File: src/rtl/seqgen_pkg.sv
// Shared definitions for the seqgen serial byte transmitter.
//   SEQGEN_WIDTH    default bits per symbol
//   SEQGEN_DEPTH    default FIFO entries (power of two, >= 2)
//   SEQGEN_IDLE_BIT line level while nothing is being shifted
//   shift_state_e   shifter state encoding
package seqgen_pkg;

   localparam int   SEQGEN_WIDTH    = 8;
   localparam int   SEQGEN_DEPTH    = 4;
   localparam logic SEQGEN_IDLE_BIT = 1'b0;

   typedef enum logic {
      ST_IDLE  = 1'b0,
      ST_SHIFT = 1'b1
   } shift_state_e;

endpackage

File: src/rtl/seqgen_fifo.sv
// Synchronous FIFO feeding the seqgen shifter.
//   Clk    in   system clock
//   Reset  in   async active-low reset; empties the FIFO
//   push   in   write din at the rising edge (ignored when full)
//   pop    in   drop the head entry at the rising edge (ignored when empty)
//   din    in   WIDTH data to write
//   head   out  oldest entry (valid when !empty)
//   count  out  occupancy, 0..DEPTH
//   full   out  count == DEPTH
//   empty  out  count == 0
module seqgen_fifo #(
   parameter int WIDTH = 8,
   parameter int DEPTH = 4
) (
   input  logic                       Clk,
   input  logic                       Reset,
   input  logic                       push,
   input  logic                       pop,
   input  logic [WIDTH-1:0]           din,
   output logic [WIDTH-1:0]           head,
   output logic [$clog2(DEPTH+1)-1:0] count,
   output logic                       full,
   output logic                       empty
);

   localparam int PW = $clog2(DEPTH);
   localparam int CW = $clog2(DEPTH+1);

   logic [WIDTH-1:0] mem [DEPTH];
   logic [PW-1:0]    wr_ptr_q, wr_ptr_d;
   logic [PW-1:0]    rd_ptr_q, rd_ptr_d;
   logic [CW-1:0]    count_q, count_d;
   logic             push_ok, pop_ok;

   assign full    = (count_q == CW'(DEPTH));
   assign empty   = (count_q == '0);
   assign push_ok = push && !full;
   assign pop_ok  = pop && !empty;
   assign head    = mem[rd_ptr_q];
   assign count   = count_q;

   // Pointers wrap naturally because DEPTH is a power of two.
   always_comb begin
      wr_ptr_d = wr_ptr_q;
      rd_ptr_d = rd_ptr_q;
      count_d  = count_q;
      if (push_ok) wr_ptr_d = wr_ptr_q + PW'(1);
      if (pop_ok)  rd_ptr_d = rd_ptr_q + PW'(1);
      case ({push_ok, pop_ok})
         2'b10:   count_d = count_q + CW'(1);
         2'b01:   count_d = count_q - CW'(1);
         default: count_d = count_q;
      endcase
   end

   always_ff @(posedge Clk or negedge Reset) begin
      if (!Reset) begin
         wr_ptr_q <= '0;
         rd_ptr_q <= '0;
         count_q  <= '0;
      end else begin
         wr_ptr_q <= wr_ptr_d;
         rd_ptr_q <= rd_ptr_d;
         count_q  <= count_d;
      end
   end

   // Storage needs no reset: nothing is read until count says it was written.
   always_ff @(posedge Clk) begin
      if (push_ok) mem[wr_ptr_q] <= din;
   end

endmodule

File: src/rtl/seqgen_53.sv
// Serial byte transmitter: buffers bytes from a valid/ready handshake and
// shifts them out MSB-first, one bit per clock, back-to-back while queued.
//   Clk        in   system clock
//   Reset      in   async active-low reset
//   InData     in   byte to transmit
//   InValid    in   InData valid
//   InReady    out  FIFO can accept a byte this cycle
//   Out        out  serial bit (registered)
//   OutValid   out  Out carries a data bit (registered)
//   ByteStart  out  first (MSB) bit of a byte on Out (registered)
//   Busy       out  shifter active or FIFO non-empty
//   Count      out  FIFO occupancy, excluding the byte in the shifter
//
// state    | meaning
// ST_IDLE  | line at IDLE_BIT, waiting for a queued byte
// ST_SHIFT | a byte is on the line; bitcnt = bits left after the current one
module seqgen_53
   import seqgen_pkg::*;
#(
   parameter int   WIDTH    = SEQGEN_WIDTH,
   parameter int   DEPTH    = SEQGEN_DEPTH,
   parameter logic IDLE_BIT = SEQGEN_IDLE_BIT
) (
   input  logic                       Clk,
   input  logic                       Reset,
   input  logic [WIDTH-1:0]           InData,
   input  logic                       InValid,
   output logic                       InReady,
   output logic                       Out,
   output logic                       OutValid,
   output logic                       ByteStart,
   output logic                       Busy,
   output logic [$clog2(DEPTH+1)-1:0] Count
);

   localparam int BW = $clog2(WIDTH);
   localparam int CW = $clog2(DEPTH+1);

   shift_state_e     state_q, state_d;
   logic [WIDTH-1:0] shreg_q, shreg_d;
   logic [BW-1:0]    bitcnt_q, bitcnt_d;
   logic             out_valid_q, out_valid_d;
   logic             byte_start_q, byte_start_d;

   logic             fifo_push, fifo_pop;
   logic [WIDTH-1:0] fifo_head;
   logic [CW-1:0]    fifo_count;
   logic             fifo_full, fifo_empty;

   // Acceptance depends only on occupancy: a full FIFO refuses even when a
   // pop lands on the same edge, so InReady has no path from the shifter.
   assign InReady   = !fifo_full;
   assign fifo_push = InValid && !fifo_full;

   seqgen_fifo #(
      .WIDTH (WIDTH),
      .DEPTH (DEPTH)
   ) u_fifo (
      .Clk   (Clk),
      .Reset (Reset),
      .push  (fifo_push),
      .pop   (fifo_pop),
      .din   (InData),
      .head  (fifo_head),
      .count (fifo_count),
      .full  (fifo_full),
      .empty (fifo_empty)
   );

   // Out is the shift register MSB; idle fills keep the line at IDLE_BIT.
   always_comb begin
      state_d      = state_q;
      shreg_d      = shreg_q;
      bitcnt_d     = bitcnt_q;
      out_valid_d  = out_valid_q;
      byte_start_d = 1'b0;
      fifo_pop     = 1'b0;
      unique case (state_q)
         ST_IDLE: begin
            if (!fifo_empty) begin
               fifo_pop     = 1'b1;
               state_d      = ST_SHIFT;
               shreg_d      = fifo_head;
               bitcnt_d     = BW'(WIDTH-1);
               out_valid_d  = 1'b1;
               byte_start_d = 1'b1;
            end else begin
               shreg_d     = {WIDTH{IDLE_BIT}};
               out_valid_d = 1'b0;
            end
         end
         ST_SHIFT: begin
            if (bitcnt_q != '0) begin
               shreg_d  = {shreg_q[WIDTH-2:0], IDLE_BIT};
               bitcnt_d = bitcnt_q - BW'(1);
            end else if (!fifo_empty) begin
               // Reload on the last-bit edge so the stream has no gap.
               fifo_pop     = 1'b1;
               shreg_d      = fifo_head;
               bitcnt_d     = BW'(WIDTH-1);
               out_valid_d  = 1'b1;
               byte_start_d = 1'b1;
            end else begin
               state_d     = ST_IDLE;
               shreg_d     = {WIDTH{IDLE_BIT}};
               out_valid_d = 1'b0;
            end
         end
         default: begin
            state_d     = ST_IDLE;
            shreg_d     = {WIDTH{IDLE_BIT}};
            out_valid_d = 1'b0;
         end
      endcase
   end

   always_ff @(posedge Clk or negedge Reset) begin
      if (!Reset) begin
         state_q      <= ST_IDLE;
         shreg_q      <= {WIDTH{IDLE_BIT}};
         bitcnt_q     <= '0;
         out_valid_q  <= 1'b0;
         byte_start_q <= 1'b0;
      end else begin
         state_q      <= state_d;
         shreg_q      <= shreg_d;
         bitcnt_q     <= bitcnt_d;
         out_valid_q  <= out_valid_d;
         byte_start_q <= byte_start_d;
      end
   end

   assign Out       = shreg_q[WIDTH-1];
   assign OutValid  = out_valid_q;
   assign ByteStart = byte_start_q;
   assign Count     = fifo_count;
   assign Busy      = (state_q == ST_SHIFT) || (fifo_count != '0);

endmodule

File: config.mk
export PLATFORM = asap7
export DESIGN_NAME = seqgen_53
export DESIGN_NICKNAME = d
export VERILOG_FILES = /design/src/rtl/seqgen_pkg.sv /design/src/rtl/seqgen_fifo.sv /design/src/rtl/seqgen_53.sv
export SDC_FILE = /design/constraint.sdc
export NUM_CORES = 1
export LEC_CHECK = 0
export ABC_AREA = 1
export BUFFER_PORTS_ARGS = -buffer_cell BUFx2_ASAP7_75t_R
export CAP_MARGIN = 20
export CORE_AREA = 1 1 9.5 9.7
export CORNER = BC
export CTS_CLUSTER_DIAMETER = 20
export DETAILED_ROUTE_END_ITERATION = 8
export DIE_AREA = 0 0 10.5 10.7
export PLACE_DENSITY_LB_ADDON = 0.08
export RECOVER_POWER = 100
export SLEW_MARGIN = 40
export SYNTH_ARGS = -nofsm -noshare
export SYNTH_HDL_FRONTEND = slang
export SYNTH_SLANG_ARGS = --single-unit
File: constraint.sdc
# times in ps, capacitances in fF
create_clock -name Clk -period 565 [get_ports Clk]
set_clock_uncertainty 5 [all_clocks]
set_input_delay 28.25 -clock Clk [delete_from_list [all_inputs] [get_ports Clk]]
set_output_delay 28.25 -clock Clk [all_outputs]
set_load 5 [all_outputs]
==> results of run 1 <==
stage by stage:
stage	area, um2	setup slack [ps]
4_1_cts	41.0	326
2_1_floorplan	37.5	366
5_1_grt	40.8	269
3_5_place_dp	39.6	332
3_3_place_gp	39.6	336
6_report	40.8	284
layer usage:
metal / vias up / track usage (%)
M1: 908 / -
M2: 1232 / 14.2
M3: 60 / 12.9
M4: 11 / 2.13
M5: 0 / 1.45
M6: 0 / 0
M7: - / 0
cells in the mapped netlist, drive strengths merged:
cell type | n | area (um2)
OA21 | 28 | 2.86
NAND2 | 31 | 3.06
BUF | 9 | 0.948
AO21 | 30 | 2.65
TIEHI | 1 | 0.0437
AOI21 | 7 | 0.816
AND2 | 1 | 0.0875
OAI22 | 12 | 1.75
OAI21 | 6 | 0.700
NOR2 | 38 | 3.50
NAND3 | 1 | 0.160
AND3 | 1 | 0.0875
INV | 40 | 1.82
DFFASRHQN | 21 | 7.96
DFFHQN | 32 | 9.33
XOR2 | 5 | 0.802
critical path, delay by kind of cell, from the launching register on:
family | cells | cell delay [ps]
flops | 1 | 57
compound gates | 2 | 58
simple gates | 3 | 81
buf+inv | 2 | 62
registers in the layout, indices dropped and copies added, names as in the netlist:
| name | count |
|---|---|
| ByteStart | 1 |
| u_fifo.mem | 32 |
| OutValid | 1 |
| u_fifo.wr_ptr_q | 2 |
| state_q | 1 |
| bitcnt_q | 3 |
| shreg_q | 8 |
| u_fifo.count | 3 |
| u_fifo.rd_ptr_q | 2 |
final cells by class:
type                       instances  area, um2
fill                             416       29.7
sequential                        53       17.3
multi-input combinational        160       16.1
timing repair buffer              29       2.26
tap                               62       1.81
inverter                          40       1.75
tie                               21      0.919
clock buffer                       6      0.598
clock inverter                     2      0.146
path summary, 6_finish.rpt:
check / slack, ps / endpoint / depth (start not counted) / startpoint
worst min-delay path: 5 / u_fifo.count[1]$_DFFE_PN0P_ / 3 / Reset
min in group Clk: 6 / u_fifo.mem[3][2]$_DFFE_PP_ / 3 / InData[2]
worst min register to register: 28 / shreg_q[6]$_DFF_PN0_ / 1 / shreg_q[5]$_DFF_PN0_
worst max-delay path: 284 / u_fifo.count[1]$_DFFE_PN0P_ / 7 / state_q$_DFF_PN0_
worst max register to register: 284 / u_fifo.count[1]$_DFFE_PN0P_ / 7 / state_q$_DFF_PN0_
max in group asynchronous: 530 / u_fifo.rd_ptr_q[1]$_DFFE_PN0P_ / 3 / Reset
repair_timing:
action,4_1_cts,5_1_grt
setup buffers,0,0
hold endpoints to repair,39,0
hold buffers,9,0
logic make-up after synthesis:
| kind of cell | count (synthesis) | share of synthesized area, % |
|---|---|---|
| flops | 53 | 47.3 |
| xor+xnor | 5 | 2.19 |
| buf+inv | 49 | 7.57 |
| other cells | 1 | 0.120 |
| compound gates | 83 | 24.0 |
| simple gates | 72 | 18.9 |
power groups by stage:
| stage | sequential (mW) | combinational (mW) | clock (mW) |
|---|---|---|---|
| floorplan | 0.303 | 0.359 | 0 |
| CTS | 0.323 | 0.370 | 0.0730 |
| detailed placement | 0.328 | 0.367 | 0 |
| finish | 0.309 | 0.375 | 0.0718 |
| global route | 0.314 | 0.395 | 0.0768 |
| global placement | 0.328 | 0.365 | 0 |
==> flow_summary.ini, run 1 <==
[pwr]
switching_share_pct = 39.8
clkPwrFrac_pct = 9.5
p_int_mw = 0.455
ir_drop_mv = 3.04
power_switching_mw = 0.301
finalPower_mw = 0.755
pwr-share-seq_pct = 40.9
p_comb_share_pct = 49.6
leakage_nw = 19.9
p_per_area_nw_per_um2 = 18500

[timing]
period_needed_ps = 281
timing.final.crit_share_pct = 49.8
setup_violations = 0
whs_ps = 5.31
drv_slew = 0
relSlewSlack_pct = 62.6
rsz0062_at_grt = false
hold_viol = 0
tightest_slew_ps = 120
tns_ps = 0
max_freq_mhz = 3560

[setup_path]
max_stage_delay_ps = 63
cpMaxStageDelayCell = NAND2x1
worstSetupStartpointType = register
critPathKind = register to register
worstSetupEndpointType = register
crit_path_cell_trace = INVx1 -> OAI21x1 -> NAND2x1 -> INVx1 -> AOI21x1 -> NOR2x1 -> NOR2x1
required_ps = 590
critPathMaxFanout = 11
crit_arrival_ps = 306

[place]
dp_hpwl_um = 377
gp_congestion = 0.500
dp.cells = 354
portBuffers = 18

[finish]
final_cells = 373
post-route-util_pct = 57.9
num_antenna_cells = 0
drive_gt1_share_pct = 24.1
nets = 321
layout_commonest_cell = INVx1
synthToLayoutAreaGrowth_pct = 11.6
final_cell_mix = INVx1, NOR2x1, BUFx2, DFFHQNx1, NAND2x1

[global_routing]
grt.overflow.total = 0
grt_pass1_vias = 1990
grt_usage_pct = 6.33
grt_pass1_wl_um = 914
grt_max_degree = 32

[cts]
cts-htree-levels = 2
cts_tree = built
clk_pin_slew_ps = 35
clk_path_buf_depth = 2
numCtsBuffers = 5
clock_sinks = 53
clock_latency_ps = 43
cts_resized = 0
clockRootBuffer = BUFx2

[synth]
synth.cell_area_um2 = 36.6
synthCells = 263
yosysWarnings = 1
syn_area_per_cell_um2 = 0.139
ys_ff_latch = 53
ys_types = 22
seq_area_frac_synth_pct = 47.3

[floorplan]
core_um2 = 70.5
die_w_um = 10.5
rows = 31
ios = 19
dieArea_um2 = 112
die_h_um = 10.7
initial_core_util_pct = 51.9

[routing]
routed_wl_um = 532
drt_iter0_markers = 31
highest_layer = M5
wire_per_inst_um = 1.43
final_antenna_net_count = 0
remaining_drc_errors = 0
vias = 2211
dr.pass1.iters = 2
m2_length_um = 225
wl_m3_um = 265
via_per_inst = 5.93
wl_m4_um = 31

[run_status]
outcome = completed

[run]
drv_cap = 0

[worst_hold_path]
hold_class = input pin to async pin
Note: power is estimated with default switching activity, not from simulation.
==> run 2: changes to the inputs <==
--- a/config.mk
+++ b/config.mk
@@ -5,7 +5,7 @@
 export SDC_FILE = /design/constraint.sdc
 export NUM_CORES = 1
 export LEC_CHECK = 0
-export ABC_AREA = 1
+export ABC_AREA = 0
 export BUFFER_PORTS_ARGS = -buffer_cell BUFx2_ASAP7_75t_R
 export CAP_MARGIN = 20
 export CORE_AREA = 1 1 9.5 9.7
==> constraint.sdc (replaced) <==
# times in ps, capacitances in fF
create_clock -name Clk -period 248 [get_ports Clk]
set_clock_uncertainty 5 [all_clocks]
set_input_delay 12.4 -clock Clk [delete_from_list [all_inputs] [get_ports Clk]]
set_output_delay 12.4 -clock Clk [all_outputs]
set_load 5 [all_outputs]
==> flow_summary.ini, run 2 <==
[place]
dp_hpwl_um = 416
place_area_um2 = 39.1
gp_congestion = 0.525
portBuffers = 18
dp_slack_ps = 72.6

[timing]
finalWorstSetupSlack_ps = 51.9
relSlewSlack_pct = 65.4
hold_viol = 0
tightest_slew_ps = 111
setup_violations = 0
rsz0062_at_grt = false
period_needed_ps = 196
max_freq_mhz = 5100
drv_slew = 0
timing.final.crit_share_pct = 79.1
tns_ps = 0

[cts]
numCtsBuffers = 5
cts-htree-levels = 2
clk_pin_slew_ps = 31
clock_latency_ps = 41
holdBufCountCts = 27
post_cts.repair.setup_buffers = 0
clk_path_buf_depth = 2
cts_tree = built
clockRootBuffer = BUFx2
clock_sinks = 53
cts_resized = 0

[floorplan]
core_um2 = 70.5
rows = 31
die_w_um = 10.5
initial_core_util_pct = 52.6
die_h_um = 10.7
dieArea_um2 = 112
ios = 19

[synth]
synthArstFlopShare_pct = 39.6
netlist.area_leader.share_pct = 25.2
synth.cell_area_um2 = 37.1
yosysWarnings = 1
ys_types = 31
synth_largest_area_cell = DFFHQNx1
seq_area_frac_synth_pct = 46.6
syn_area_per_cell_um2 = 0.137
synthCells = 271
synth_area_leaders = DFFHQNx1, DFFASRHQNx1, AO21x1, OA211x2, INVx1
synth.most_common_cell = INVx1
ys.flop_type = DFFHQNx1
ys_ff_latch = 53
synthTopCellsByCount = INVx1, AO21x1, DFFHQNx1

[setup_path]
critPathTopFamily = flip-flops
cp_num_buf_inv = 1
cpMaxStageDelayCell = DFFASRHQNx1
crit_path_cell_trace = AND3x1 -> NAND2x1 -> BUFx2
worstSetupEndpointType = output pin
max_stage_delay_ps = 69
critPathKind = register to output pin
worstSetupStartpointType = register
crit_arrival_ps = 179
required_ps = 231
critPathMaxFanout = 9

[pwr]
ir_drop_mv = 7.78
leakage_nw = 21.7
p_per_area_nw_per_um2 = 40200

[finish]
nets = 341
seqCellArea_um2 = 17.3
fillCellCount = 424
drive_gt1_share_pct = 31.7
layout_commonest_cell = BUFx2
regMostFlops = u_fifo.mem
largest_reg_flops = 32
final_cell_mix = BUFx2, INVx1, AO21x1
largestRegisters = u_fifo.mem (32), shreg_q (8)
synthToLayoutAreaGrowth_pct = 12.3
multi_input_area_um2 = 15.5
final_cell_area_um2 = 41.7
num_antenna_cells = 0

[global_routing]
grt.overflow.total = 0
grt_usage_pct = 7.09
grt_pass1_wl_um = 1020
grt_pass1_vias = 2083
grt_max_degree = 33

[run_status]
outcome = completed

[routing]
dr.pass1.iters = 3
drt_iter0_markers = 62
wire_per_inst_um = 1.58
routed_wl_um = 621
vias = 2431
remaining_drc_errors = 0
final_antenna_net_count = 0
via_per_inst = 6.19

[worst_hold_path]
hold_class = input pin to async pin

[run]
drv_cap = 0
## run 2: changes by cell type after synthesis, sizes merged, moves of 8 or more
cell   delta
AND3     +19
AO21      +9
NAND2     -8
NOR2     -20
OA21     -16
OA211    +20
OAI22    -12
## run 2: kinds of logic after synthesis
group	count (synthesis)	share of synthesized area, %
AO/OA/AOI/OAI	81	22.6
XOR/XNOR	6	2.59
buffers and inverters	61	11.2
flip-flops	53	46.6
other	1	0.118
AND/OR/NAND/NOR	69	16.9
## run 2: worst min-delay path: cells and delay by family
| family | cells | cell delay (ps) |
|---|---|---|
| buffers and inverters | 4 | 65 |
## run 2: layer usage
layer / vias up / routed length (um) / track usage [%]
M6: 0 / 0 / 0
M1: 981 / - / -
M5: 0 / 17 / 1.95
M7: - / 0 / 0
M3: 98 / 275 / 12.1
M2: 1332 / 282 / 18.8
M4: 20 / 46 / 1.95
## run 2: cell type report
class                      instances  area share (%)
clock buffer                       8            1.58
multi-input combinational        156            37.2
sequential                        53            41.5
tap                               62            4.34
timing repair buffer              48            8.44
tie                               21            2.21
inverter                          45            4.73
## run 2: final timing paths
path                                           startpoint                     endpoint  slack [ps]  depth (start not counted)
min reg2reg                    u_fifo.mem[2][3]$_DFFE_PP_   u_fifo.mem[2][3]$_DFFE_PP_          34                          1
min in group Clk                                  InValid  u_fifo.count[2]$_DFFE_PN0P_           3                          4
max reg2reg                u_fifo.rd_ptr_q[0]$_DFFE_PN0P_         shreg_q[7]$_DFF_PN0_          55                          5
max in group asynchronous                           Reset         shreg_q[6]$_DFF_PN0_         214                          4
max                           u_fifo.count[0]$_DFFE_PN0P_                         Busy          52                          3
min                                                 Reset  u_fifo.count[1]$_DFFE_PN0P_           2                          4
## run 2: per-stage QoR
stage	std cells	power, mW	hold slack [ps]	utilization (%)
global placement	357	1.53	17.2	55.5
CTS	392	1.68	0.425	59.2
finish	393	1.68	1.78	59.1
global route	393	1.73	2.26	59.1
detailed placement	357	1.53	17.7	55.5
floorplan	291	1.52	-9.50	-
## run 2: power breakdown
part           switching, mW  total (mW)  internal (mW)
logic                  0.399       0.817          0.417
clock network         0.0974       0.149         0.0518
registers              0.132       0.710          0.578
total                  0.629        1.68           1.05
==> run 3: changes to the inputs <==
--- a/config.mk
+++ b/config.mk
@@ -5,7 +5,7 @@
 export SDC_FILE = /design/constraint.sdc
 export NUM_CORES = 1
 export LEC_CHECK = 0
-export ABC_AREA = 0
+export ABC_AREA = 1
 export BUFFER_PORTS_ARGS = -buffer_cell BUFx2_ASAP7_75t_R
 export CAP_MARGIN = 20
 export CORE_AREA = 1 1 9.5 9.7
==> constraint.sdc (replaced) <==
# times in ps, capacitances in fF
create_clock -name Clk -period 170 [get_ports Clk]
set_clock_uncertainty 5 [all_clocks]
set_input_delay 8.5 -clock Clk [delete_from_list [all_inputs] [get_ports Clk]]
set_output_delay 8.5 -clock Clk [all_outputs]
set_load 5 [all_outputs]
==> flow_summary.ini, run 3 (synthesized netlist as in run 1, its figures left out) <==
[pwr]
finalPower_mw = 2.88
power_switching_mw = 1.15
leakage_nw = 26.8
pwr-share-seq_pct = 33.9
clkPwrFrac_pct = 7.3
p_comb_share_pct = 58.8
switching_share_pct = 39.9
p_per_area_nw_per_um2 = 60400
p_int_mw = 1.73
ir_drop_mv = 12.1

[floorplan]
initial_core_util_pct = 51.9
die_w_um = 10.5
core_um2 = 70.5
die_h_um = 10.7
dieArea_um2 = 112
ios = 19
rows = 31

[cts]
clk_pin_slew_ps = 34
clockRootBuffer = BUFx2
cts-htree-levels = 2
clock_sinks = 53
numCtsBuffers = 5
clock_latency_ps = 43
clk_path_buf_depth = 2
cts_tree = built

[global_routing]
grt_pass1_wl_um = 1080
grt_usage_pct = 7.66
grt_pass1_vias = 2347
grt.overflow.total = 0
grt_max_degree = 22

[routing]
routed_wl_um = 655
remaining_drc_errors = 0
vias = 2536
wl_m4_um = 37
via_per_inst = 5.84
wire_per_inst_um = 1.51
dr.pass1.iters = 2
drt_iter0_markers = 70
m2_length_um = 260
wl_m3_um = 348
final_antenna_net_count = 0

[place]
place_area_um2 = 41.9
portBuffers = 18
dp.cells = 380
gp_congestion = 0.515
dp_hpwl_um = 397

[finish]
largestRegisters = u_fifo.mem (32), shreg_q (8)
regMostFlops = u_fifo.mem
drive_gt1_share_pct = 40.9
fillCellCount = 367
final_cell_mix = BUFx2, INVx1, NOR2x1
nets = 382
seqCellArea_um2 = 17.3
post-route-util_pct = 67.7
final_cell_area_um2 = 47.7
num_antenna_cells = 0
layout_commonest_cell = BUFx2
synthToLayoutAreaGrowth_pct = 30.5
final_cells = 434
largest_reg_flops = 32
multi_input_area_um2 = 17.4

[run_status]
outcome = finished, violations left
violations = setup timing

[timing]
hold_viol = 0
timing.final.crit_share_pct = 117
setup_violations = 53
tns_ps = -1024
period_needed_ps = 198
max_freq_mhz = 5050
tightest_slew_ps = 74.1
finalWorstSetupSlack_ps = -28.2
relSlewSlack_pct = 76.8
drv_slew = 0
rsz0062_at_grt = true

[setup_path]
critPathMaxFanout = 8
crit_arrival_ps = 228
cp_num_buf_inv = 2
worstSetupStartpointType = register
critPathTopFamily = simple AND/OR/NAND/NOR gates
worstSetupEndpointType = register
required_ps = 200
cpMostUsedCell = NAND2x2
cpMaxStageDelayCell = DFFASRHQNx1
critPathKind = register to register
crit_path_cell_trace = NAND2x2 -> BUFx3 -> OAI21x1 -> NOR2x2 -> BUFx6f -> NAND2x2 -> NAND2x1 -> OA21x2
max_stage_delay_ps = 55

[worst_hold_path]
hold_class = input pin to register

[run]
drv_cap = 0
[run 3: through the flow]
stage / hold slack (ps) / setup WS [ps]
after floorplan: -13.4 / -28.3
after global placement: 14.8 / -8.40
after detailed placement: 14.8 / -10.2
after CTS: 4.98 / -24.5
after global routing: 4.52 / -34.8
final: 5.34 / -28.2
[run 3: cell type report]
class | count | share of cell area [%]
Multi-Input combinational cell | 164 | 36.4
Sequential cell | 53 | 36.2
Timing Repair Buffer | 86 | 16.4
Inverter | 40 | 4.03
Tap cell | 62 | 3.79
Tie cell | 21 | 1.92
Clock buffer | 7 | 1.07
Clock inverter | 1 | 0.183
[run 3: repair_timing]
| action | 4_1_cts | 5_1_grt |
|---|---|---|
| endpoints found under the hold margin | 53 | 0 |
| setup endpoints to repair | 44 | 55 |
| cloned | 4 | 0 |
| gates resized for setup | 20 | 13 |
| hold buffers | 26 | 0 |
| setup buffers | 12 | 4 |
| pin swaps | 16 | 12 |
[run 3: routing by layer]
layer  track usage, %  share of wire (%)
M2               16.7                 40
M3               16.9                 53
M4               2.02                5.6
M5               1.38                1.4
M6                  0                  0
M7                  0                  0
[run 3: path summary, 6_finish.rpt]
path	startpoint	to	slack [ps]	cells after the start
hold / removal	InData[0]	u_fifo.mem[2][0]$_DFFE_PP_	5	5
setup reg to reg	u_fifo.count[1]$_DFFE_PN0P_	u_fifo.mem[3][1]$_DFFE_PP_	-28	8
setup / recovery	u_fifo.count[1]$_DFFE_PN0P_	u_fifo.mem[3][1]$_DFFE_PP_	-28	8
hold reg to reg	shreg_q[4]$_DFF_PN0_	shreg_q[5]$_DFF_PN0_	30	1
max in group asynchronous	Reset	shreg_q[1]$_DFF_PN0_	128	5
min in group asynchronous	Reset	u_fifo.count[2]$_DFFE_PN0P_	8	5
[run 3: worst register-to-register path: stages (launching register included)]
cell and delay, ps:
DFFASRHQNx1 55, NAND2x2 16, BUFx3 15, OAI21x1 17, NOR2x2 17, BUFx6f 17, NAND2x2 15, NAND2x1 17
OA21x2 17
[run 3: power groups by stage]
stage	clock network (mW)	logic (mW)	registers [mW]
global route	0.223	1.76	0.992
detailed placement	0	1.46	0.996
global placement	0	1.45	0.996
floorplan	0	1.19	1.01
CTS	0.211	1.64	0.979
finish	0.210	1.70	0.978
